This run uses the ASAP7 PDK with modified .lib files. The gates' delay, capacitance and power values were changed, so the results differ from those of the original ASAP7. The other PDK files (.lef, .gds, wire RC) are unchanged.

## src/rtl/amber_cap_ld_seq_pkg.sv

```systemverilog
// Shared constants and types for the capability-load sequencer.
// The capability image layout and CR field bundle live here.
package amber_cap_ld_seq_pkg;

    localparam int WORD_W         = 24;
    localparam int ADDR_W         = 48;
    localparam int CAP_WORDS      = 12;
    localparam int CR_PERM_LC_BIT = 3;

    localparam logic [1:0] CLD_FAULT_NONE   = 2'd0;
    localparam logic [1:0] CLD_FAULT_TAG    = 2'd1;
    localparam logic [1:0] CLD_FAULT_PERM   = 2'd2;
    localparam logic [1:0] CLD_FAULT_BOUNDS = 2'd3;

    localparam logic [2:0] ST_IDLE  = 3'd0;
    localparam logic [2:0] ST_CHECK = 3'd1;
    localparam logic [2:0] ST_ISSUE = 3'd2;
    localparam logic [2:0] ST_WAIT  = 3'd3;
    localparam logic [2:0] ST_DONE  = 3'd4;
    localparam logic [2:0] ST_FAULT = 3'd5;

    typedef logic [CAP_WORDS-1:0][WORD_W-1:0] cap_img_t;

    typedef struct packed {
        logic [ADDR_W-1:0] base;
        logic [ADDR_W-1:0] len;
        logic [ADDR_W-1:0] cur;
        logic [WORD_W-1:0] perms;
        logic [WORD_W-1:0] attr;
        logic              tag;
    } cr_fields_t;

endpackage

```

## src/rtl/amber_cap_unpack.sv

```systemverilog
// Combinational map from a 12-word capability image to CR fields.
// Words 7, 9, 11 and the upper bits of word 10 carry nothing.
module amber_cap_unpack
    import amber_cap_ld_seq_pkg::*;
(
    input  cap_img_t   img_i,
    output cr_fields_t cr_o
);

    logic unused_words;

    assign cr_o.base  = {img_i[1], img_i[0]};
    assign cr_o.len   = {img_i[3], img_i[2]};
    assign cr_o.cur   = {img_i[5], img_i[4]};
    assign cr_o.perms = img_i[6];
    assign cr_o.attr  = img_i[8];
    assign cr_o.tag   = img_i[10][0];

    assign unused_words = ^{img_i[7], img_i[9], img_i[11],
                            img_i[10][WORD_W-1:1]};

endmodule

```

## src/rtl/amber_cap_ld_seq.sv

```systemverilog
// CLD sequencer: authorise, fetch 12 image words from dcache,
// then emit one CR writeback beat or a fault pulse.
module amber_cap_ld_seq
    import amber_cap_ld_seq_pkg::*;
(
    input  logic              r_clk,
    input  logic              r_rst,
    input  logic              i_req_valid,
    output logic              o_req_ready,
    input  logic [ADDR_W-1:0] i_req_addr,
    input  logic [1:0]        i_req_crt,
    input  logic [ADDR_W-1:0] i_auth_base,
    input  logic [ADDR_W-1:0] i_auth_len,
    input  logic [WORD_W-1:0] i_auth_perms,
    input  logic              i_auth_tag,
    input  logic              i_flush,
    output logic              o_dc_rd_valid,
    input  logic              i_dc_rd_ready,
    output logic [ADDR_W-1:0] o_dc_rd_addr,
    input  logic              i_dc_rsp_valid,
    input  logic [WORD_W-1:0] i_dc_rsp_data,
    output logic              o_wb_valid,
    output logic [1:0]        o_wb_crt,
    output logic [ADDR_W-1:0] o_wb_base,
    output logic [ADDR_W-1:0] o_wb_len,
    output logic [ADDR_W-1:0] o_wb_cur,
    output logic [WORD_W-1:0] o_wb_perms,
    output logic [WORD_W-1:0] o_wb_attr,
    output logic              o_wb_tag,
    output logic              o_fault_valid,
    output logic [1:0]        o_fault_code,
    output logic              o_busy
);

    logic [2:0]        state_q, state_d;
    logic [3:0]        idx_q, idx_d;
    logic              drop_q, drop_d;
    logic [1:0]        fcode_q, fcode_d;
    logic [ADDR_W-1:0] addr_q, base_q, len_q;
    logic [WORD_W-1:0] perms_q;
    logic              tag_q;
    logic [1:0]        crt_q, wb_crt_q;
    cap_img_t          img_q, img_d;
    cr_fields_t        cr_w, wb_q;

    logic              accept, rd_fire, rsp_take, load_wb;
    logic [ADDR_W:0]   end_chk, lim_chk;

    assign accept   = i_req_valid & (state_q == ST_IDLE) & ~i_flush;
    assign rd_fire  = (state_q == ST_ISSUE) & i_dc_rd_ready;
    assign rsp_take = (state_q == ST_WAIT) & i_dc_rsp_valid & ~drop_q;
    assign load_wb  = rsp_take & (idx_q == 4'(CAP_WORDS - 1)) & ~i_flush;

    // Bounds compared one bit wider so base+len cannot wrap.
    assign end_chk = {1'b0, addr_q} + (ADDR_W + 1)'(CAP_WORDS);
    assign lim_chk = {1'b0, base_q} + {1'b0, len_q};

    always_comb begin
        state_d = state_q;
        idx_d   = idx_q;
        img_d   = img_q;
        fcode_d = fcode_q;
        unique case (state_q)
            ST_IDLE: begin
                if (accept) state_d = ST_CHECK;
            end
            ST_CHECK: begin
                if (!tag_q) begin
                    state_d = ST_FAULT;
                    fcode_d = CLD_FAULT_TAG;
                end else if (!perms_q[CR_PERM_LC_BIT]) begin
                    state_d = ST_FAULT;
                    fcode_d = CLD_FAULT_PERM;
                end else if (addr_q < base_q || end_chk > lim_chk) begin
                    state_d = ST_FAULT;
                    fcode_d = CLD_FAULT_BOUNDS;
                end else begin
                    state_d = ST_ISSUE;
                    idx_d   = 4'd0;
                end
            end
            ST_ISSUE: begin
                if (rd_fire) state_d = ST_WAIT;
            end
            ST_WAIT: begin
                if (rsp_take) begin
                    img_d[idx_q] = i_dc_rsp_data;
                    if (idx_q == 4'(CAP_WORDS - 1)) begin
                        state_d = ST_DONE;
                    end else begin
                        idx_d   = idx_q + 4'd1;
                        state_d = ST_ISSUE;
                    end
                end
            end
            ST_DONE:  state_d = ST_IDLE;
            ST_FAULT: state_d = ST_IDLE;
            default:  state_d = ST_IDLE;
        endcase
        if (i_flush) begin
            state_d = ST_IDLE;
            fcode_d = fcode_q;
        end
    end

    // A flushed in-flight read still returns; its response is owed a discard.
    always_comb begin
        drop_d = drop_q;
        if (i_dc_rsp_valid && drop_q) drop_d = 1'b0;
        if (i_flush) begin
            if (state_q == ST_WAIT && !rsp_take) drop_d = 1'b1;
            if (rd_fire) drop_d = 1'b1;
        end
    end

    amber_cap_unpack u_unpack (
        .img_i (img_d),
        .cr_o  (cr_w)
    );

    always_ff @(posedge r_clk or negedge r_rst) begin
        if (!r_rst) begin
            state_q  <= ST_IDLE;
            idx_q    <= '0;
            drop_q   <= 1'b0;
            fcode_q  <= CLD_FAULT_NONE;
            addr_q   <= '0;
            base_q   <= '0;
            len_q    <= '0;
            perms_q  <= '0;
            tag_q    <= 1'b0;
            crt_q    <= '0;
            img_q    <= '0;
            wb_q     <= '0;
            wb_crt_q <= '0;
        end else begin
            state_q <= state_d;
            idx_q   <= idx_d;
            drop_q  <= drop_d;
            fcode_q <= fcode_d;
            img_q   <= img_d;
            if (accept) begin
                addr_q  <= i_req_addr;
                base_q  <= i_auth_base;
                len_q   <= i_auth_len;
                perms_q <= i_auth_perms;
                tag_q   <= i_auth_tag;
                crt_q   <= i_req_crt;
            end
            if (load_wb) begin
                wb_q     <= cr_w;
                wb_crt_q <= crt_q;
            end
        end
    end

    assign o_req_ready   = (state_q == ST_IDLE);
    assign o_busy        = (state_q != ST_IDLE);
    assign o_dc_rd_valid = (state_q == ST_ISSUE);
    assign o_dc_rd_addr  = addr_q + ADDR_W'(idx_q);
    assign o_wb_valid    = (state_q == ST_DONE) & ~i_flush;
    assign o_fault_valid = (state_q == ST_FAULT) & ~i_flush;
    assign o_fault_code  = fcode_q;
    assign o_wb_crt      = wb_crt_q;
    assign o_wb_base     = wb_q.base;
    assign o_wb_len      = wb_q.len;
    assign o_wb_cur      = wb_q.cur;
    assign o_wb_perms    = wb_q.perms;
    assign o_wb_attr     = wb_q.attr;
    assign o_wb_tag      = wb_q.tag;

endmodule

```

## config.mk

```make
export PLATFORM = asap7
export DESIGN_NAME = amber_cap_ld_seq
export DESIGN_NICKNAME = d
export VERILOG_FILES = /design/src/rtl/amber_cap_ld_seq_pkg.sv /design/src/rtl/amber_cap_unpack.sv /design/src/rtl/amber_cap_ld_seq.sv
export SDC_FILE = /design/constraint.sdc
export NUM_CORES = 1
export LEC_CHECK = 0
export BUFFER_PORTS_ARGS = -buffer_cell BUFx3_ASAP7_75t_R
export CORE_ASPECT_RATIO = 1.1
export CORE_MARGIN = 1
export CORE_UTILIZATION = 32
export CORNER = TC
export CTS_CLUSTER_DIAMETER = 25
export DETAILED_ROUTE_END_ITERATION = 10
export PLACE_DENSITY = 0.53
export SLEW_MARGIN = 25
export SYNTH_ARGS = -nofsm -noshare
export SYNTH_HDL_FRONTEND = slang
export SYNTH_SLANG_ARGS = --single-unit
export TC_NLDM_LIB_FILES = /design/modified/asap7sc7p5t_AO_RVT_TT_nldm_211120.lib /design/modified/asap7sc7p5t_INVBUF_RVT_TT_nldm_220122.lib /design/modified/asap7sc7p5t_OA_RVT_TT_nldm_211120.lib /design/modified/asap7sc7p5t_SIMPLE_RVT_TT_nldm_211120.lib /design/modified/asap7sc7p5t_SEQ_RVT_TT_nldm_220123.lib
```

## constraint.sdc

```tcl
# times in ps, capacitances in fF
create_clock -name r_clk -period 700 [get_ports r_clk]
set_input_delay 140 -clock r_clk [delete_from_list [all_inputs] [get_ports r_clk]]
set_output_delay 140 -clock r_clk [all_outputs]
set_load 5 [all_outputs]
```

## asap7_excerpts/config.mk

```make
# From asap7/config.mk (excerpt)
# The design's config.mk overrides what is set with ?=.
export DONT_USE_CELLS          = *x1p*_ASAP7* *xp*_ASAP7*
export DONT_USE_CELLS          += SDF* ICG*
export PLACE_DENSITY ?= 0.60
export MIN_ROUTING_LAYER       ?= M2
export MIN_CLK_ROUTING_LAYER   ?= M4
export MAX_ROUTING_LAYER       ?= M7
```

## asap7_excerpts/tech.lef

```lef
# From asap7/lef/asap7_tech_1x_201209.lef (excerpt)
LAYER M2
  TYPE ROUTING ;
  DIRECTION HORIZONTAL ;
  WIDTH 0.018 ;
  PITCH 0.045 0.036 ;
END M2
LAYER M3
  TYPE ROUTING ;
  DIRECTION VERTICAL ;
  PITCH 0.036 ;
  WIDTH 0.018 ;
END M3
LAYER M4
  TYPE ROUTING ;
  DIRECTION HORIZONTAL ;
  PITCH 0.048 ;
  WIDTH 0.024 ;
END M4
LAYER M5
  TYPE ROUTING ;
  DIRECTION VERTICAL ;
  PITCH 0.048 ;
  WIDTH 0.024 ;
END M5
LAYER M6
  TYPE ROUTING ;
  DIRECTION HORIZONTAL ;
  PITCH 0.064 ;
  WIDTH 0.032 ;
END M6
LAYER M7
  TYPE ROUTING ;
  DIRECTION VERTICAL ;
  PITCH 0.064 ;
  WIDTH 0.032 ;
  TYPE ROUTING ;
  DIRECTION VERTICAL ;
END M7
# From asap7/lef/asap7sc7p5t_28_R_1x_220121a.lef (excerpt)
SITE asap7sc7p5t
  CLASS CORE ;
  SIZE 0.054 BY 0.270 ;
END asap7sc7p5t
```

## asap7_excerpts/setRC.tcl

```tcl
# From asap7/setRC.tcl (excerpt)
# kohm/um and fF/um, for estimates until the routed wires are extracted.
set_layer_rc -layer M2 -resistance 4.62311E-02 -capacitance 1.84542E-01
set_layer_rc -layer M3 -resistance 3.63251E-02 -capacitance 1.53955E-01
set_layer_rc -layer M4 -resistance 2.03083E-02 -capacitance 1.89434E-01
set_layer_rc -layer M5 -resistance 1.93005E-02 -capacitance 1.71593E-01
set_layer_rc -layer M6 -resistance 1.18619E-02 -capacitance 1.76146E-01
set_layer_rc -layer M7 -resistance 1.25311E-02 -capacitance 1.47030E-01
set_wire_rc -signal -resistance 3.23151E-02 -capacitance 1.73323E-01
set_wire_rc -clock -resistance 5.13971E-02 -capacitance 1.44549E-01
```

## asap7_excerpts/modified/cells.lib

```liberty
/* modified .lib (not the original values) */
/* Excerpt of the modified library that the flow read. Cells: for some kinds of gate, the type with
   the most instances after synthesis of the first run. It also covers part of the worst setup path
   after synthesis of the first run. Some of that path's arcs have their delay table, with only the
   index points near the path's slews and loads. Of an arc's conditions, only those that set its
   delay on the path are kept. Further tables are examples, with their first few index points only.
   All files have the units and conditions of the first. Everything else is left out. */
/* /design/modified/asap7sc7p5t_AO_RVT_TT_nldm_211120.lib (modified) */
library (asap7sc7p5t_AO_RVT_TT_nldm_211120) {
  delay_model : table_lookup;
  capacitive_load_unit (1,ff);
  leakage_power_unit : "1pW";
  time_unit : "1ps";
  voltage_unit : "1V";
  nom_voltage : 0.7;
  lu_table_template (delay_template_7x7_x1) {
    variable_1 : input_net_transition;
    variable_2 : total_output_net_capacitance;
  }
  power_lut_template (power_template_7x7_x1) {
    variable_1 : input_transition_time;
    variable_2 : total_output_net_capacitance;
  }
  cell (AO21x1_ASAP7_75t_R) {
    area : 0.08748;
    leakage_power () {
      value : 146.813;
    }
    pin (Y) {
      direction : output;
      function : "(A1 * A2) + (B)";
      max_capacitance : 46.08;
      timing () {
        related_pin : "A1";
        timing_sense : positive_unate;
        timing_type : combinational;
        cell_rise (delay_template_7x7_x1) {
          index_1 ("5, 10, 20");
          index_2 ("0.72, 1.44");
          values ( \
            "18.1748, 21.742", \
            "19.3824, 22.9479", \
            "21.6008, 25.17" \
          );
        }
      }
      internal_power () {
        related_pin : "B";
        when : "(!A1 * !A2)";
        rise_power (power_template_7x7_x1) {
          index_1 ("5, 10");
          index_2 ("0.72, 1.44, 2.88");
          values ( \
            "0.102083, 0.106177, 0.109529", \
            "0.0978811, 0.101744, 0.10522" \
          );
        }
      }
    }
    pin (A1) {
      direction : input;
      capacitance : 0.522663;
    }
    pin (A2) {
      direction : input;
      capacitance : 0.535819;
    }
    pin (B) {
      direction : input;
      capacitance : 0.536493;
    }
  }
}
/* /design/modified/asap7sc7p5t_INVBUF_RVT_TT_nldm_220122.lib (modified) */
library (asap7sc7p5t_INVBUF_RVT_TT_nldm_211120) {
  lu_table_template (delay_template_7x7_x1) {
    variable_1 : input_net_transition;
    variable_2 : total_output_net_capacitance;
  }
  cell (BUFx2_ASAP7_75t_R) {
    area : 0.0729;
    leakage_power () {
      value : 169.168;
    }
    pin (Y) {
      direction : output;
      function : "A";
      max_capacitance : 92.16;
      timing () {
        related_pin : "A";
        timing_sense : positive_unate;
        timing_type : combinational;
        cell_rise (delay_template_7x7_x1) {
          index_1 ("5, 10");
          index_2 ("1.44, 2.88");
          values ( \
            "16.1108, 19.265", \
            "17.8019, 20.8899" \
          );
        }
      }
    }
    pin (A) {
      direction : input;
      capacitance : 0.641135;
    }
  }
  cell (INVx1_ASAP7_75t_R) {
    area : 0.04374;
    leakage_power () {
      value : 106.922;
    }
    pin (Y) {
      direction : output;
      function : "!A";
      max_capacitance : 46.08;
      timing () {
        related_pin : "A";
        timing_sense : negative_unate;
        timing_type : combinational;
        cell_rise (delay_template_7x7_x1) {
          index_1 ("20, 40, 80, 160");
          index_2 ("1.44, 2.88, 5.76, 11.52");
          values ( \
            "19.8492, 27.514, 42.1948, 71.5543", \
            "26.9082, 36.7069, 51.9505, 81.2669", \
            "36.5603, 50.3629, 70.6155, 101.339", \
            "49.7961, 68.9793, 97.202, 137.93" \
          );
        }
      }
    }
    pin (A) {
      direction : input;
      capacitance : 0.675722;
    }
  }
}
/* /design/modified/asap7sc7p5t_OA_RVT_TT_nldm_211120.lib (modified) */
library (asap7sc7p5t_OA_RVT_TT_nldm_211120) {
  lu_table_template (delay_template_7x7_x1) {
    variable_1 : input_net_transition;
    variable_2 : total_output_net_capacitance;
  }
  cell (OA21x2_ASAP7_75t_R) {
    area : 0.10206;
    leakage_power () {
      value : 208.052;
    }
    pin (Y) {
      direction : output;
      function : "(A1 * B) + (A2 * B)";
      max_capacitance : 92.16;
      timing () {
        related_pin : "A1";
        timing_sense : positive_unate;
        timing_type : combinational;
        cell_rise (delay_template_7x7_x1) {
          index_1 ("5, 10, 20");
          index_2 ("1.44, 2.88, 5.76");
          values ( \
            "15.7762, 18.5345, 23.3221", \
            "16.9137, 19.6702, 24.4518", \
            "19.3896, 22.1042, 26.8942" \
          );
        }
      }
    }
    pin (A1) {
      direction : input;
      capacitance : 0.504762;
    }
    pin (A2) {
      direction : input;
      capacitance : 0.532251;
    }
    pin (B) {
      direction : input;
      capacitance : 0.521115;
    }
  }
}
/* /design/modified/asap7sc7p5t_SIMPLE_RVT_TT_nldm_211120.lib (modified) */
library (asap7sc7p5t_SIMPLE_RVT_TT_nldm_211120) {
  lu_table_template (delay_template_7x7_x1) {
    variable_1 : input_net_transition;
    variable_2 : total_output_net_capacitance;
  }
  power_lut_template (power_template_7x7_x1) {
    variable_1 : input_transition_time;
    variable_2 : total_output_net_capacitance;
  }
  cell (AND2x2_ASAP7_75t_R) {
    area : 0.08748;
    leakage_power () {
      value : 152.782;
    }
    pin (Y) {
      direction : output;
      function : "(A * B)";
      max_capacitance : 92.16;
      timing () {
        related_pin : "A";
        timing_sense : positive_unate;
        timing_type : combinational;
        cell_rise (delay_template_7x7_x1) {
          index_1 ("5, 10");
          index_2 ("1.44, 2.88, 5.76");
          values ( \
            "19.8178, 23.4722, 29.8214", \
            "21.0531, 24.6965, 31.0701" \
          );
        }
      }
      internal_power () {
        related_pin : "B";
        rise_power (power_template_7x7_x1) {
          index_1 ("5, 10");
          index_2 ("1.44, 2.88, 5.76");
          values ( \
            "0.166342, 0.173873, 0.181584", \
            "0.163129, 0.170577, 0.178465" \
          );
        }
      }
    }
    pin (A) {
      direction : input;
      capacitance : 0.550992;
    }
    pin (B) {
      direction : input;
      capacitance : 0.600007;
    }
  }
  cell (FAx1_ASAP7_75t_R) {
    area : 0.20412;
    pin (CON) {
      direction : output;
      function : "(!A * !B) + (!A * !CI) + (!B * !CI)";
      max_capacitance : 46.08;
      timing () {
        related_pin : "B";
        timing_sense : negative_unate;
        timing_type : combinational;
        when : "(A * !CI)";
        cell_fall (delay_template_7x7_x1) {
          index_1 ("20, 40, 80, 160");
          index_2 ("0.72, 1.44");
          values ( \
            "15.3539, 18.5825", \
            "19.607, 23.2889", \
            "25.5226, 30.4646", \
            "33.0704, 39.7607" \
          );
        }
      }
    }
    pin (SN) {
      direction : output;
      function : "(A * B * !CI) + (A * !B * CI) + (!A * B * CI) + (!A * !B * !CI)";
      max_capacitance : 46.08;
    }
    pin (A) {
      direction : input;
      capacitance : 2.02793;
    }
    pin (B) {
      direction : input;
      capacitance : 2.21635;
    }
    pin (CI) {
      direction : input;
      capacitance : 1.65885;
    }
  }
  cell (MAJx2_ASAP7_75t_R) {
    area : 0.13122;
    leakage_power () {
      value : 243.835;
    }
    pin (Y) {
      direction : output;
      function : "(A * B) + (A * C) + (B * C)";
      max_capacitance : 92.16;
    }
    pin (A) {
      direction : input;
      capacitance : 0.663356;
    }
    pin (B) {
      direction : input;
      capacitance : 1.25176;
    }
    pin (C) {
      direction : input;
      capacitance : 1.0645;
    }
  }
  cell (NAND2x1_ASAP7_75t_R) {
    area : 0.08748;
    leakage_power () {
      value : 129.554;
    }
    pin (Y) {
      direction : output;
      function : "(!A) + (!B)";
      max_capacitance : 46.08;
      timing () {
        related_pin : "A";
        timing_sense : negative_unate;
        timing_type : combinational;
        cell_rise (delay_template_7x7_x1) {
          index_1 ("5, 10, 20");
          index_2 ("0.72, 1.44, 2.88");
          values ( \
            "7.78283, 10.006, 14.3421", \
            "9.06937, 11.3655, 15.6871", \
            "11.813, 14.0659, 18.4411" \
          );
        }
      }
    }
    pin (A) {
      direction : input;
      capacitance : 1.11891;
    }
    pin (B) {
      direction : input;
      capacitance : 1.11907;
    }
  }
  cell (NOR2x1_ASAP7_75t_R) {
    area : 0.08748;
    leakage_power () {
      value : 141.969;
    }
    pin (Y) {
      direction : output;
      function : "(!A * !B)";
      max_capacitance : 46.08;
      timing () {
        related_pin : "A";
        timing_sense : negative_unate;
        timing_type : combinational;
        cell_rise (delay_template_7x7_x1) {
          index_1 ("10, 20, 40, 80");
          index_2 ("1.44, 2.88");
          values ( \
            "15.3206, 21.5736", \
            "18.3663, 24.6529", \
            "22.6736, 30.086", \
            "28.592, 37.9148" \
          );
        }
      }
    }
    pin (A) {
      direction : input;
      capacitance : 0.971319;
    }
    pin (B) {
      direction : input;
      capacitance : 0.986665;
    }
  }
  cell (OR2x2_ASAP7_75t_R) {
    area : 0.08748;
    leakage_power () {
      value : 319.896;
    }
    pin (Y) {
      direction : output;
      function : "(A) + (B)";
      max_capacitance : 92.16;
      timing () {
        related_pin : "B";
        timing_sense : positive_unate;
        timing_type : combinational;
        cell_fall (delay_template_7x7_x1) {
          index_1 ("20, 40");
          index_2 ("2.88, 5.76");
          values ( \
            "25.2118, 29.8851", \
            "30.1284, 34.8255" \
          );
        }
      }
    }
    pin (A) {
      direction : input;
      capacitance : 0.445911;
    }
    pin (B) {
      direction : input;
      capacitance : 0.458272;
    }
  }
  cell (OR3x1_ASAP7_75t_R) {
    area : 0.08748;
    pin (Y) {
      direction : output;
      function : "(A) + (B) + (C)";
      max_capacitance : 46.08;
      timing () {
        related_pin : "C";
        timing_sense : positive_unate;
        timing_type : combinational;
        cell_fall (delay_template_7x7_x1) {
          index_1 ("10, 20, 40");
          index_2 ("1.44, 2.88, 5.76");
          values ( \
            "26.7901, 31.6692, 40.0845", \
            "28.4985, 33.3575, 41.8002", \
            "31.5516, 36.4442, 44.8632" \
          );
        }
      }
    }
    pin (A) {
      direction : input;
      capacitance : 0.520528;
    }
    pin (B) {
      direction : input;
      capacitance : 0.486695;
    }
    pin (C) {
      direction : input;
      capacitance : 0.486946;
    }
  }
  cell (TIEHIx1_ASAP7_75t_R) {
    area : 0.04374;
    leakage_power () {
      value : 1.77997;
    }
    pin (H) {
      direction : output;
      function : "1";
    }
  }
  cell (XNOR2x2_ASAP7_75t_R) {
    area : 0.16038;
    leakage_power () {
      value : 338.248;
    }
    pin (Y) {
      direction : output;
      function : "(A * B) + (!A * !B)";
      max_capacitance : 92.16;
      timing () {
        related_pin : "B";
        timing_sense : negative_unate;
        timing_type : combinational;
        when : "!A";
        cell_fall (delay_template_7x7_x1) {
          index_1 ("10, 20, 40");
          index_2 ("2.88, 5.76, 11.52");
          values ( \
            "54.1424, 62.3487, 76.5418", \
            "57.7985, 65.9939, 80.1886", \
            "63.2065, 71.3953, 85.5908" \
          );
        }
      }
    }
    pin (A) {
      direction : input;
      capacitance : 1.06992;
    }
    pin (B) {
      direction : input;
      capacitance : 1.03438;
    }
  }
}
/* /design/modified/asap7sc7p5t_SEQ_RVT_TT_nldm_220123.lib (modified) */
library (asap7sc7p5t_SEQ_RVT_TT_nldm_220123) {
  lu_table_template (delay_template_7x7) {
    variable_1 : input_net_transition;
    variable_2 : total_output_net_capacitance;
  }
  power_lut_template (passive_power_template_7x1) {
    variable_1 : input_transition_time;
  }
  cell (DFFASRHQNx1_ASAP7_75t_R) {
    area : 0.37908;
    leakage_power () {
      value : 429.947;
    }
    pin (QN) {
      direction : output;
      function : "IQN";
      max_capacitance : 46.08;
      timing () {
        related_pin : "CLK";
        timing_sense : non_unate;
        timing_type : rising_edge;
        cell_fall (delay_template_7x7) {
          index_1 ("5, 10, 20");
          index_2 ("0.72, 1.44, 2.88");
          values ( \
            "73.766, 81.9675, 94.7747", \
            "76.1792, 84.3996, 97.213", \
            "80.9131, 89.1358, 101.952" \
          );
        }
      }
    }
    pin (CLK) {
      direction : input;
      capacitance : 0.499931;
      internal_power () {
        when : "(!D * !RESETN * !SETN * !QN)";
        rise_power (passive_power_template_7x1) {
          index_1 ("5, 10");
          values ( \
            "0.331097, 0.327494" \
          );
        }
      }
    }
    pin (D) {
      direction : input;
      capacitance : 0.606613;
    }
    pin (RESETN) {
      direction : input;
      capacitance : 0.798973;
    }
    pin (SETN) {
      direction : input;
      capacitance : 1.16581;
    }
    ff (IQN,IQNN) {
      clear : "!SETN";
      clocked_on : "CLK";
      next_state : "!D";
      preset : "!RESETN";
    }
  }
}
```

(results with the modified .lib)
* Yosys cells after proc, flatten, opt, wreduce, memory -nomap -nowiden
Index checks and enable logic that the tools add are counted.
Word-level totals: memory bits (writable) 0, bits in registers 644, output and inout bits 250, bits of input ports 201, memories kept 0, memory bits (read-only) 0, latch bits 0
Operators by class: bitwise gates (word level) 11, shift operators 0, div/mod/pow operators 0, $mul 0, reduce and logical (&&, ||, !) cells 12, equality and inequality tests 15, muxes and demuxes 27, $lt $le $gt $ge 4, add/sub/neg operators 4
Operators with widths (count):
- 2-to-1 mux 241 bit | 2
- bitwise mux 288 bit | 1
- demux 24 bit (select 4 bit) | 1
- adder 48 x 4 -> 49 bit (second input constant) | 1
- adder 48 x 48 -> 49 bit | 1
- greater-than comparator 49 bit | 1
- adder 48 x 4 -> 48 bit | 1
- < comparator 48 bit | 1
- 2-to-1 mux 24 bit | 1
- 2-to-1 mux 3 bit | 8
- 2-to-1 mux 4 bit | 5
- one-hot mux 3 bit (4 select lines) | 1
- inequality test 2 bit (second input constant) | 5
- AND 1 bit | 9
- one-hot mux 4 bit (2 select lines) | 1
- equality test 3 x 2 -> 1 bit (second input constant) | 2
- equality test 3 bit (second input constant) | 2
- 2-to-1 mux 2 bit | 3
- inequality test 3 x 2 -> 1 bit (second input constant) | 2
- AND reduction 3 bit | 2
- AND reduction 6 bit | 1
- < comparator 4 x 5 -> 1 bit (second input constant) | 1
- adder 4 x 1 -> 4 bit (second input constant) | 1
- equality test 4 bit (second input constant) | 1
- 13 further kinds | 19

* Depth between registers and ports, before layout
Gate-level depths: netlist of the first run.
depth in word-level cells 8, depth in mapped cells 19, gate-level depth less buffers 17

* Hierarchy
Synthesis of the first run repeated with hierarchy kept, for this count alone.
Second synthesis, totals: cells, all modules 3917, area total of the unflattened synthesis 552.567 um2
By module, submodules not included:
- amber_cap_ld_seq | seq. area each 242.990 um2, area each 538.498 um2, instances 1, cells each 3724
- amber_cap_unpack | seq. area each 0.000 um2, area each 14.070 um2, instances 1, cells each 193

* Least setup slack after synthesis of the first run
Ideal clock, no wire load.
path kind register -> output, start register addr_q[1], end output o_dc_rd_addr[26], stages on the path, launching flop included 15, arrival time 530.2 ps, required time 560.0 ps, slack 29.8 ps, path through DFFASRHQNx1 INVx1 FAx1 INVx1 FAx1 INVx1 FAx1 OR3x1 OR3x1 OR3x1 OR2x2 OR3x1 OR3x1 NOR2x1 XNOR2x2
Between the ends: word-level cells in the longest chain between the ends 1
Ends and longest elaborated chain:
- start, declared | line amber_cap_ld_seq.sv:39 | logic [ADDR_W-1:0] addr_q, base_q, len_q;
- start signal, assigned | line amber_cap_ld_seq.sv:143 | addr_q <= i_req_addr;
- adder 48 x 4 -> 48 bit | line amber_cap_ld_seq.sv:160 | assign o_dc_rd_addr = addr_q + ADDR_W'(idx_q);
- end, declared | line amber_cap_ld_seq.sv:19 | output logic [ADDR_W-1:0] o_dc_rd_addr,
Every way passes these cells.

* Worst setup path in the final report of the first run
start register idx_q[0], end output o_dc_rd_addr[26]
Between the ends: word-level cells in the longest chain between the ends 1
Ends and longest elaborated chain:
- start, declared | line amber_cap_ld_seq.sv:36 | logic [3:0] idx_q, idx_d;
- start signal, assigned | line amber_cap_ld_seq.sv:138 | idx_q <= idx_d;
- adder 48 x 4 -> 48 bit | line amber_cap_ld_seq.sv:160
Every way passes these cells.

* The excerpt's cells in the synthesized netlist of the first run
Cells by type:
- DFFASRHQNx1 | count 546, area 206.978 um2
- AO21x1 | count 414, area 36.217 um2
- AND2x2 | count 339, area 29.656 um2
- INVx1 | count 324, area 14.172 um2
- NAND2x1 | count 292, area 25.544 um2
- OA21x2 | count 268, area 27.352 um2
- BUFx2 | count 162, area 11.810 um2
- NOR2x1 | count 143, area 12.510 um2
- XNOR2x2 | count 133, area 21.331 um2
- OR2x2 | count 78, area 6.823 um2
- OR3x1 | count 77, area 6.736 um2
- MAJx2 | count 58, area 7.611 um2
- FAx1 | count 4, area 0.816 um2
- TIEHIx1 | count 1, area 0.044 um2
- types not in the excerpt (33) | count 550, area 71.763 um2
- total | count 3389, area 479.361 um2

* Slew, load and delay along the worst setup path after synthesis of the first run
Ideal clock, no wire load.
Launch: path kind register -> output, clock arrival at the launching flip-flop 0.0 ps
Arc by arc:
- DFFASRHQNx1 | pins CLK -> QN, edge in and out rise -> fall, slew at the input 0.0 ps, load 2.18 fF, cell delay 86.1 ps
- INVx1 | pins A -> Y, edge in and out fall -> rise, slew at the input 46.7 ps, load 5.23 fF, cell delay 52.1 ps
- FAx1 | pins B -> CON, edge in and out rise -> fall, slew at the input 69.9 ps, load 0.68 fF, cell delay 23.7 ps
- INVx1 | pins A -> Y, edge in and out fall -> rise, slew at the input 25.9 ps, load 1.66 fF, cell delay 23.2 ps
- FAx1 | pins CI -> CON, edge in and out rise -> fall, slew at the input 27.5 ps, load 0.68 fF, cell delay 15.5 ps
- INVx1 | pins A -> Y, edge in and out fall -> rise, slew at the input 24.0 ps, load 1.66 fF, cell delay 22.5 ps
- FAx1 | pins CI -> CON, edge in and out rise -> fall, slew at the input 26.8 ps, load 2.41 fF, cell delay 23.3 ps
- OR3x1 | pins C -> Y, edge in and out fall -> fall, slew at the input 38.5 ps, load 2.40 fF, cell delay 34.6 ps
- OR3x1 | pins B -> Y, edge in and out fall -> fall, slew at the input 20.1 ps, load 2.92 fF, cell delay 33.3 ps
- OR3x1 | pins B -> Y, edge in and out fall -> fall, slew at the input 21.7 ps, load 2.89 fF, cell delay 33.5 ps
- OR2x2 | pins B -> Y, edge in and out fall -> fall, slew at the input 22.7 ps, load 3.73 fF, cell delay 27.3 ps
- OR3x1 | pins C -> Y, edge in and out fall -> fall, slew at the input 16.7 ps, load 2.40 fF, cell delay 31.2 ps
- OR3x1 | pins B -> Y, edge in and out fall -> fall, slew at the input 20.0 ps, load 3.01 fF, cell delay 33.6 ps
- NOR2x1 | pins A -> Y, edge in and out fall -> rise, slew at the input 23.1 ps, load 2.51 fF, cell delay 23.8 ps
- XNOR2x2 | pins B -> Y, edge in and out rise -> fall, slew at the input 29.9 ps, load 5.00 fF, cell delay 66.5 ps
At the end point: arrival time 530.2 ps, required time 560.0 ps, slack 29.8 ps

(results with the modified .lib)
==> results of run 1 <==
-- where the power goes --
part	total (uW)	switching (uW)	internal (uW)
Clock	719	385	334
Sequential	1280	127	1150
Combinational	3650	1710	1940
-- repair_timing --
item | in CTS | in global routing
pin swaps | 19 | 24
hold buffers | 1 | 0
setup buffers | 23 | 10
hold endpoints to repair | 1 | 0
resized for setup | 26 | 7
endpoints found under the setup margin | 31 | 33
-- state kept, by name (all words and copies together), names as in the netlist, 2 cells and up --
register,count
o_wb_attr,24
o_fault_code,2
crt_q,2
o_wb_len,48
idx_q,4
len_q,48
o_wb_perms,24
base_q,48
o_wb_crt,2
o_wb_cur,48
addr_q,48
o_wb_base,48
img_q,193
state_q,3
-- layout make-up --
type / instances / area, um2
clock buffer: 38 / 10.53
clock inverter: 14 / 3.572
fill: 7446 / 916.0
inverter: 324 / 14.23
multi-input combinational: 2340 / 245.1
sequential: 546 / 207.0
tap: 376 / 10.96
tie: 546 / 23.88
timing repair buffer: 645 / 60.32
-- worst paths after layout --
kind,from,end,slack [ps],cells past startpoint
worst max-delay path,idx_q[0]$_DFFE_PN0P_,o_dc_rd_addr[26],-48,15
worst max register to register,len_q[27]$_DFFE_PN0P_,state_q[2]$_DFFE_PN0P_,15,15
min in group r_clk,i_req_addr[12],addr_q[12]$_DFFE_PN0P_,36,2
worst min register to register,img_q[155]$_DFF_PN0_,img_q[155]$_DFF_PN0_,76,2
worst min-delay path,r_rst,o_wb_len[12]$_DFFE_PN0P_,25,2
max in group asynchronous,r_rst,o_wb_len[19]$_DFFE_PN0P_,416,5
-- logic make-up after synthesis --
logic type      share of synthesized area (%)
xor+xnor                                6.767
other cells                          0.009125
fa+ha+maj                               1.758
flops                                   43.18
compound gates                          20.60
simple gates                            21.90
buf+inv                                 5.785
-- per-stage QoR --
stage	TNS (ps)	power [uW]
global placement	0	4889
detailed placement	0	4897
CTS	-970.5	5628
global route	-1305	5821
finish	-691.9	5648
floorplan	0	4252
-- per-layer routing --
| layer | up-vias | share of wire (%) | routed length [um] |
|---|---|---|---|
| M1 | 12871 | - | - |
| M3 | 2044 | 46 | 6534 |
| M4 | 216 | 11 | 1638 |
| M5 | 6 | 2.1 | 294 |
| M6 | 0 | 0.014 | 2 |
| M2 | 20842 | 41 | 5832 |
| M7 | - | 0 | 0 |
-- worst max-delay path, cell delays in order (launching register included) --
cell and delay (ps):
DFFASRHQNx1 96, NOR2x1 32, FAx1 19, INVx1 23
FAx1 16, INVx1 24, FAx1 19, OR3x1 32
OR3x1 29, OR3x1 27, OR2x2 21, OR3x1 25
OR3x2 36, NOR2x2 18, XNOR2x2 54, BUFx6f 21
-- cell usage in the layout, fill, tap and decap left out, types with 7 or more instances in the layout --
cell | Yosys | layout
BUFx3 | 10 | 602
DFFASRHQNx1 | 546 | 546
OA22x2 | 7 | 7
AOI22x1 | 11 | 11
AND3x1 | 37 | 37
BUFx16f | 0 | 27
XNOR2x2 | 133 | 133
NOR3x1 | 17 | 17
AND4x1 | 35 | 35
AO221x1 | 21 | 21
OAI21x1 | 54 | 54
NAND3x1 | 18 | 18
TIEHIx1 | 1 | 546
AO21x1 | 414 | 412
OAI22x1 | 17 | 17
AO22x1 | 14 | 14
AO211x2 | 8 | 8
BUFx6f | 6 | 34
OR5x1 | 19 | 19
AND2x2 | 339 | 337
AND5x1 | 11 | 11
INVx1 | 324 | 320
MAJx2 | 58 | 58
NAND2x1 | 292 | 292
AOI211x1 | 22 | 22
AOI21x1 | 30 | 30
OA21x2 | 268 | 268
AO32x1 | 10 | 10
OR3x1 | 77 | 74
BUFx8 | 0 | 9
OR2x2 | 78 | 77
OR4x1 | 63 | 63
NOR2x1 | 143 | 140
XOR2x2 | 66 | 66
OA211x2 | 45 | 45
AND4x2 | 8 | 8
==> impl_results.md, run 1 <==
- Status: complete, but fails checks
- Failing checks: setup timing
- CP Class: register to output port
- IO Count: 451
- Global-route wire length before repair: 20,270 um
- Routed vias/inst: 7.451
- RSZ-0062 raised after global routing: yes
- Core area: 1492 um2
- Post-route ant nets: 0
- H-tree level count: 1
- Fin crit period: 747.6 ps
- Global-route track usage on M2: 25.17%
- Leakage: 0.6589 uW
- Global route overflow: 0
- PD cells: 9814 nW/um2
- Async set-or-reset flop fraction in the synthesized netlist: 100.0%
- Min Hold Slack: 24.72 ps
- Largest net degree at the start of global routing: 127
- # port buffers: 427
- Total CTS buffers: 29
- M3 global-route usage: 19.08%
- CP required: 560 ps
- Fin. Hold Viols: 0
- Clk Latency, worst-skew pair: 112 ps
- Worst Hold Class: input pin to asynchronous set/reset pin
- Final WS setup: -47.60 ps
- Crit-path max FO: 4
- Endpoint type of the worst setup path: output port
- Yosys top cell by area: DFFASRHQNx1
- # DRC: 0
- Initial core utilization: 32.14%
- Max-slew headroom: 24.32%
- Yosys reg bits: 546
- Die Wd: 38.90 um
- Fmax: 1338 MHz
- Final Wtd Congestion: 0.6173
- Worst-margin pin slew: 242.2 ps
- Layout area overhead: 20.06%
- Post-synth cell types: 47
- DP HPWL: 10,980 um
- Fin crit share: 106.8%
- CTS sink cnt: 546
- Fraction of final layout cells sized beyond drive strength 1: 38.94%
- Vias in the first global route: 30,382
- Longest Clk Path Bufs: 3
- N_diodes: 0
- Placed cell count: 4,739
- Die area: 1657 um2
- Sequential element share of the synthesized area: 43.18%
- Avg Cell Area, Syn: 0.1414 um2
- Max cap viols: 0
- Die Y: 42.59 um
- Count leader, synth: DFFASRHQNx1
- CTS tree: done
- Synthesized area: 479.4 um2
- Critical Path AT: 608 ps
- WL final: 14,300 um
- First-pass DRT Iterations: 4
- Mapped Cells: 3,389
- Finished Layout Cells: 4,829
- Endpoints failing setup: 24
- Final core occ: 38.59%
- GRT Resource Usage Total: 10.01%
- Pre-CTS setup slack: 15.09 ps
- Yosys warnings: 1
- Finished Cell Area: 575.5 um2
- FP Rows: 150
- Most Crowded Layer GR: M2
- Cell types with the highest counts after synthesis: 546 x DFFASRHQNx1, 414 x AO21x1, 339 x AND2x2
- Average wire per standard cell: 2.962 um
- Via Count: 35,979
- # nets final: 4,637
- Placed Area: 555.2 um2
- CP Launch Type: register
- Top FF cell, synth: DFFASRHQNx1
- Max-slew violation count: 0
- Clk slew on worst S/H paths: 19 ps
- Largest cells by area after synthesis: DFFASRHQNx1 43%, AO21x1 7.6%, AND2x2 6.2%, OA21x2 5.7%, NAND2x1 5.3%
- VDD IR-drop max: 0.003448 V
- Worst Skew: 15.10 ps
- CTS root buf: BUFx8
- M4 usage: 3.523%
- DRT iter0 DRCs: 776
- Area share of the largest cell type after synthesis: 43.18%
No activity file was read; power rests on OpenSTA's default activity.
==> run 2, diff against run 1 <==
BUFFER_PORTS_ARGS = -buffer_cell BUFx2_ASAP7_75t_R   (was -buffer_cell BUFx3_ASAP7_75t_R)
SKIP_LAST_GASP = 1   (was default)
(results with the modified .lib)
==> run 2 against run 1 <==
Compared with the run above: the flow still finishes with violations (setup timing); sequential share of layout area grew 0.47 points; via count grew 0.74%; non-clock buffer count shrank 7; first-iteration DRC count grew 3.6%; sequential power is essentially flat; final cell count shrank 0.10%; maximum frequency shrank 0.52%; largest cell class unchanged; largest power group unchanged.
==> impl_results.md, run 2 (synthesized netlist as in run 1, its figures left out) <==
- Status: complete, but fails checks
- Failing checks: setup timing
- Die Wd: 38.90 um
- Max-slew headroom: 29.51%
- Endpoint type of the worst setup path: output port
- Worst Skew: 18.49 ps
- Max cap viols: 0
- CP required: 560 ps
- CP max stage cell: DFFASRHQNx1
- PD cells: 9919 nW/um2
- Total CTS buffers: 29
- FF-to-FF path depth: 14
- Initial core utilization: 32.14%
- Die Y: 42.59 um
- FP Rows: 150
- Total negative slack: -708.1 ps
- Combinational share of power: 64.6%
- CP Launch Type: register
- Final Wtd Congestion: 0.6163
- CTS sink cnt: 546
- Critical Path AT: 611 ps
- IO Count: 451
- WL final: 14,260 um
- DRT iter0 DRCs: 804
- Max reg flops: 193
- Internal: 3413 uW
- Final WS setup: -51.47 ps
- Post-route ant nets: 0
- Clock power frac: 12.7%
- Vias in the first global route: 30,603
- DP HPWL: 10,960 um
- Clk Latency, worst-skew pair: 113 ps
- Net Sw Power: 2222 uW
- Largest net degree at the start of global routing: 130
- # DRC: 0
- WL M3: 6579 um
- Fin crit share: 107.4%
- Core area: 1492 um2
- CTS tree: done
- VDD IR-drop max: 0.003251 V
- Longest Clk Path Bufs: 3
- Worst path cell trace: INVx2 -> FAx1 -> INVx1 -> FAx1 -> INVx1 -> FAx1 -> OR3x1 -> OR3x1 -> OR3x1 -> OR2x2 -> OR3x1 -> OR3x2 -> NOR2x2 -> XNOR2x2 -> BUFx6f
- Global route overflow: 0
- Highest-count cells in the layout ignoring fill and taps: 546 x DFFASRHQNx1, 546 x TIEHIx1, 413 x AO21x1
- Leakage: 0.6314 uW
- Fraction of final layout cells sized beyond drive strength 1: 38.85%
- CTS root buf: BUFx8
- DRT M2 WL: 5896 um
- N_diodes: 0
- Max-slew violation count: 0
- Cell mode on critical path: OR3x1
- Hold buffers post-CTS: 0
- Multi-input logic area: 245.0 um2
- # nets final: 4,630
- Fill cell count: 7,423
- Clk slew on worst S/H paths: 21 ps
- Switch share: 39.42%
- Average wire per standard cell: 2.956 um
- H-tree level count: 1
- # port buffers: 427
- First-pass DRT Iterations: 4
- Global-route wire length before repair: 20,140 um
- R2r setup slk: 13 ps
- Fin crit period: 751.5 ps
- Endpoints failing setup: 25
- Worst-margin pin slew: 225.6 ps
- RSZ-0062 raised after global routing: yes
- Fin. Hold Viols: 0
- Layout area overhead: 18.52%
- Sequential share of power: 22.6%
- Worst Hold Class: input pin to asynchronous set/reset pin
- Biggest register: img_q
- M4 wire len: 1535 um
- Die area: 1657 um2
- Min Hold Slack: 21.82 ps
- CP Class: register to output port
- Crit-path max FO: 4
- GRT Resource Usage Total: 9.912%
- Routed vias/inst: 7.513
- Slowest Stage Delay on Critical Path: 96 ps
- FF/Latch Area: 207.0 um2
- Fmax: 1331 MHz
- Via Count: 36,244
run 2: cell count changes in the layout (fill, tap and decap cells not counted), sizes merged:
cell	change
INV	+4
CKINVDC	-3
BUF	-6
run 2: worst max-delay path, delay by kind of cell (launching register included):
family / cells / cell delay (ps)
AND/OR/NAND/NOR: 7 / 191
adder cells (fa/ha/maj): 3 / 55
buffers and inverters: 4 / 98
flip-flops: 1 / 96
XOR/XNOR: 1 / 54
run 2: per-stage QoR:
| stage | utilization [%] | area [um2] | setup slack (ps) | instances | total power (uW) |
|---|---|---|---|---|---|
| global placement | 36.74 | 548.0 | 14.09 | 4732 | 4855 |
| detailed placement | 36.74 | 548.0 | 14.32 | 4732 | 4865 |
| finish | 38.09 | 568.2 | -51.47 | 4824 | 5635 |
| floorplan | - | 503.2 | 29.76 | 3934 | 4252 |
| CTS | 37.87 | 564.9 | -59.98 | 4807 | 5603 |
| global route | 38.09 | 568.2 | -73.52 | 4824 | 5803 |
run 2: layout make-up:
cell class	count	area share (%)
multi-input combinational	2340	43.12
sequential	546	36.43
timing repair buffer	638	9.418
tie	546	4.203
inverter	324	2.507
tap	376	1.930
clock buffer	39	1.884
clock inverter	15	0.5107
run 2: power groups by stage:
stage                     logic [uW]  clock network, uW  registers (uW)
final                           3640                718            1270
after floorplan                 2910                  0            1340
after global placement          3550                  0            1300
after global routing            3760                757            1280
after detailed placement        3560                  0            1300
after CTS                       3590                730            1280
run 2: per-layer routing:
| metal | GRT usage, % | vias to the layer above | share of wire [%] |
|---|---|---|---|
| M3 | 19.22 | 1994 | 46 |
| M1 | - | 12859 | - |
| M5 | 1.201 | 0 | 1.7 |
| M7 | 0 | - | 0 |
| M2 | 25.08 | 21204 | 41 |
| M4 | 3.086 | 187 | 11 |
| M6 | 0 | 0 | 0 |
run 2: what timing repair did:
action / CTS / global route
setup endpoints to repair: 29 / 33
resized for setup: 54 / 8
setup buffers: 21 / 15
endpoints found under the hold margin: 0 / 0
pin swaps: 24 / 26
run 2: final timing paths:
path,startpoint,end
setup / recovery,addr_q[1]$_DFFE_PN0P_,o_dc_rd_addr[26]
hold / removal,r_rst,o_wb_len[35]$_DFFE_PN0P_
setup reg to reg,len_q[5]$_DFFE_PN0P_,o_fault_code[1]$_DFFE_PN0P_
hold reg to reg,crt_q[1]$_DFFE_PN0P_,o_wb_crt[1]$_DFFE_PN0P_
max in group asynchronous,r_rst,addr_q[33]$_DFFE_PN0P_
min in group r_clk,i_auth_len[0],len_q[0]$_DFFE_PN0P_
==> run 3, diff against run 2 <==
clock period = 930 ps   (was 700 ps; I/O delays follow)
(results with the modified .lib)
==> run 3 against run 2 <==
Compared with the run above: the flow now finishes without violations; count of clock-buffer cells in the layout decreased by 1; via count decreased by 2.4%; critical path type unchanged; critical endpoint unchanged; setup slack improved by 82 ps; sequential share of layout area increased by 1.3 points; sequential power decreased by 13%; core utilization decreased by 1.3 points; design area decreased by 3.3%.
==> impl_results.md, run 3 (synthesized netlist as in run 1, its figures left out) <==
- Fin crit share: 96.77%
- Top delay family on crit path: simple AND/OR/NAND/NOR gates
- Largest net degree at the start of global routing: 188
- Worst Hold Class: register to register
- FF-to-FF path depth: 14
- Final Wtd Congestion: 0.6191
- H-tree level count: 1
- WL final: 13,960 um
- DP HPWL: 10,580 um
- Clock power frac: 12.7%
- Worst path cell trace: INVx1 -> FAx1 -> INVx1 -> FAx1 -> OR3x1 -> OR3x1 -> OR3x1 -> OR2x2 -> OR3x1 -> OR3x1 -> NOR2x1 -> XNOR2x2 -> BUFx2
- RSZ-0062 raised after global routing: no
- Max reg flops: 193
- R2R Path Start: base_q[14]$_DFFE_PN0P_
- Biggest register: img_q
- CP Class: register to output port
- Layout area overhead: 14.58%
- PD cells: 7357 nW/um2
- First-pass DRT Iterations: 4
- Worst Skew: 16.33 ps
- Hold Crit Start: crt_q[1]$_DFFE_PN0P_
- CP required: 744 ps
- N_diodes: 0
- Critical Path AT: 714 ps
- Leakage: 0.5954 uW
- Global-route wire length before repair: 19,720 um
- Clk slew on worst S/H paths: 19 ps
- Tot Pwr: 4041 uW
- Endpoint type of the worst setup path: output port
- Finished Cell Area: 549.3 um2
- FP Rows: 150
- Buf+Inv Stages, Crit Path: 3
- VDD IR-drop max: 0.002151 V
- Post-route ant nets: 0
- Fraction of final layout cells sized beyond drive strength 1: 36.08%
- Clk Latency, worst-skew pair: 112 ps
- CTS sink cnt: 546
- # DRC: 0
- # nets final: 4,454
- Fill cell count: 7,523
- Via Count: 35,365
- Endpoints failing setup: 0
- Vias in the first global route: 29,778
- Routed vias/inst: 7.610
- CP max stage cell: DFFASRHQNx1
- Max-slew violation count: 0
- Longest Clk Path Bufs: 3
- Switch share: 40.04%
- Sequential share of power: 27.5%
- Internal: 2423 uW
- Highest-count cells in the layout ignoring fill and taps: 546 x DFFASRHQNx1, 546 x TIEHIx1, 430 x BUFx2
- Finished Layout Cells: 4,647
- Die area: 1657 um2
- R2r setup slk: 155 ps
- Average wire per standard cell: 3.003 um
- Cell mode on critical path: OR3x1
- CTS tree: done
- Total negative slack: 0 ps
- Slowest Stage Delay on Critical Path: 124 ps
- DRT iter0 DRCs: 959
- Initial core utilization: 32.14%
- Crit-path max FO: 9
- GRT Resource Usage Total: 9.718%
- Combinational share of power: 59.8%
- CP Launch Type: register
- IO Count: 451
- Max cap viols: 0
- Worst Hold Path EP: o_wb_crt[1]$_DFFE_PN0P_
- Global route overflow: 0
- Total CTS buffers: 28
- Worst Hold Depth: 2
- Fmax: 1111 MHz
- Fin crit period: 900.0 ps
- Core area: 1492 um2
- # port buffers: 427
- Min Hold Slack: 74.09 ps
- CTS root buf: BUFx8
- Max-slew headroom: 22.87%
- Die Wd: 38.90 um
- Placed cell count: 4,589
- Hold buffers post-CTS: 0
- Worst-margin pin slew: 246.8 ps
- Die Y: 42.59 um
- Reg2reg end: o_fault_code[0]$_DFFE_PN0P_
- Fin. Hold Viols: 0
- Net Sw Power: 1618 uW
- Placed Area: 535.6 um2
- Status: finished, final reports clean
-- run 3: routing by layer --
layer  wire length, um  vias to the layer above  track usage (%)
M4                1546                      230            3.082
M6                   8                        4         0.003700
M5                 283                       10            1.304
M3                6265                     2044            18.32
M7                  27                        -           0.1637
M1                   -                    12509                -
M2                5826                    20568            24.95
-- run 3: area by class of cell --
class	instances	area, um2	share of cell area, %
Clock inverter	14	1.662	0.3026
Tap cell	376	10.96	1.996
Sequential cell	546	207.0	37.68
Multi-Input combinational cell	2340	244.6	44.53
Inverter	324	14.19	2.583
Clock buffer	38	10.03	1.826
Timing Repair Buffer	463	36.95	6.726
Tie cell	546	23.88	4.348
-- run 3: how the worst max path moves through the flow --
| stage | from | to | slack, ps | cells past startpoint |
|---|---|---|---|---|
| global placement | idx_q[1]$_DFFE_PN0P_ | o_dc_rd_addr[26] | 123 | 15 |
| finish | idx_q[2]$_DFFE_PN0P_ | o_dc_rd_addr[26] | 30 | 13 |
| CTS | addr_q[1]$_DFFE_PN0P_ | o_dc_rd_addr[26] | 14 | 15 |
| floorplan | addr_q[1]$_DFFE_PN0P_ | o_dc_rd_addr[26] | 214 | 14 |
| detailed placement | idx_q[1]$_DFFE_PN0P_ | o_dc_rd_addr[26] | 122 | 15 |
| global route | idx_q[2]$_DFFE_PN0P_ | o_dc_rd_addr[26] | 3 | 13 |
-- run 3: power groups by stage --
stage,combinational [uW],sequential [uW],clock (uW)
global placement,2390,1130,0
CTS,2410,1110,524
detailed placement,2400,1130,0
finish,2420,1110,515
global route,2500,1120,542
floorplan,2190,1010,0
-- run 3: repair_timing --
action / 4_1_cts / 5_1_grt
pin swaps: 0 / 0
gates cloned: 0 / 0
endpoints found under the setup margin: 1 / 2
setup buffers: 1 / 0
gates resized for setup: 0 / 1
-- run 3: per-stage QoR --
stage	utilization [%]	setup slack, ps
6_report	36.83	30.03
3_5_place_dp	35.91	122.2
4_1_cts	36.70	14.29
3_3_place_gp	35.85	122.6
5_1_grt	36.83	2.916
2_1_floorplan	-	213.8
-- run 3: worst register-to-register path, stage delays in order (launching register included) --
cell	delay, ps
DFFASRHQNx1	133
XOR2x2	112
AND4x2	69
AND4x1	45
OA211x2	30
NOR3x2	25
XNOR2x1	45
AO222x2	60
OR5x1	42
AO21x1	24
OA211x2	25
OR5x1	42
AO21x2	36
AO21x1	33
AOI22x1	17
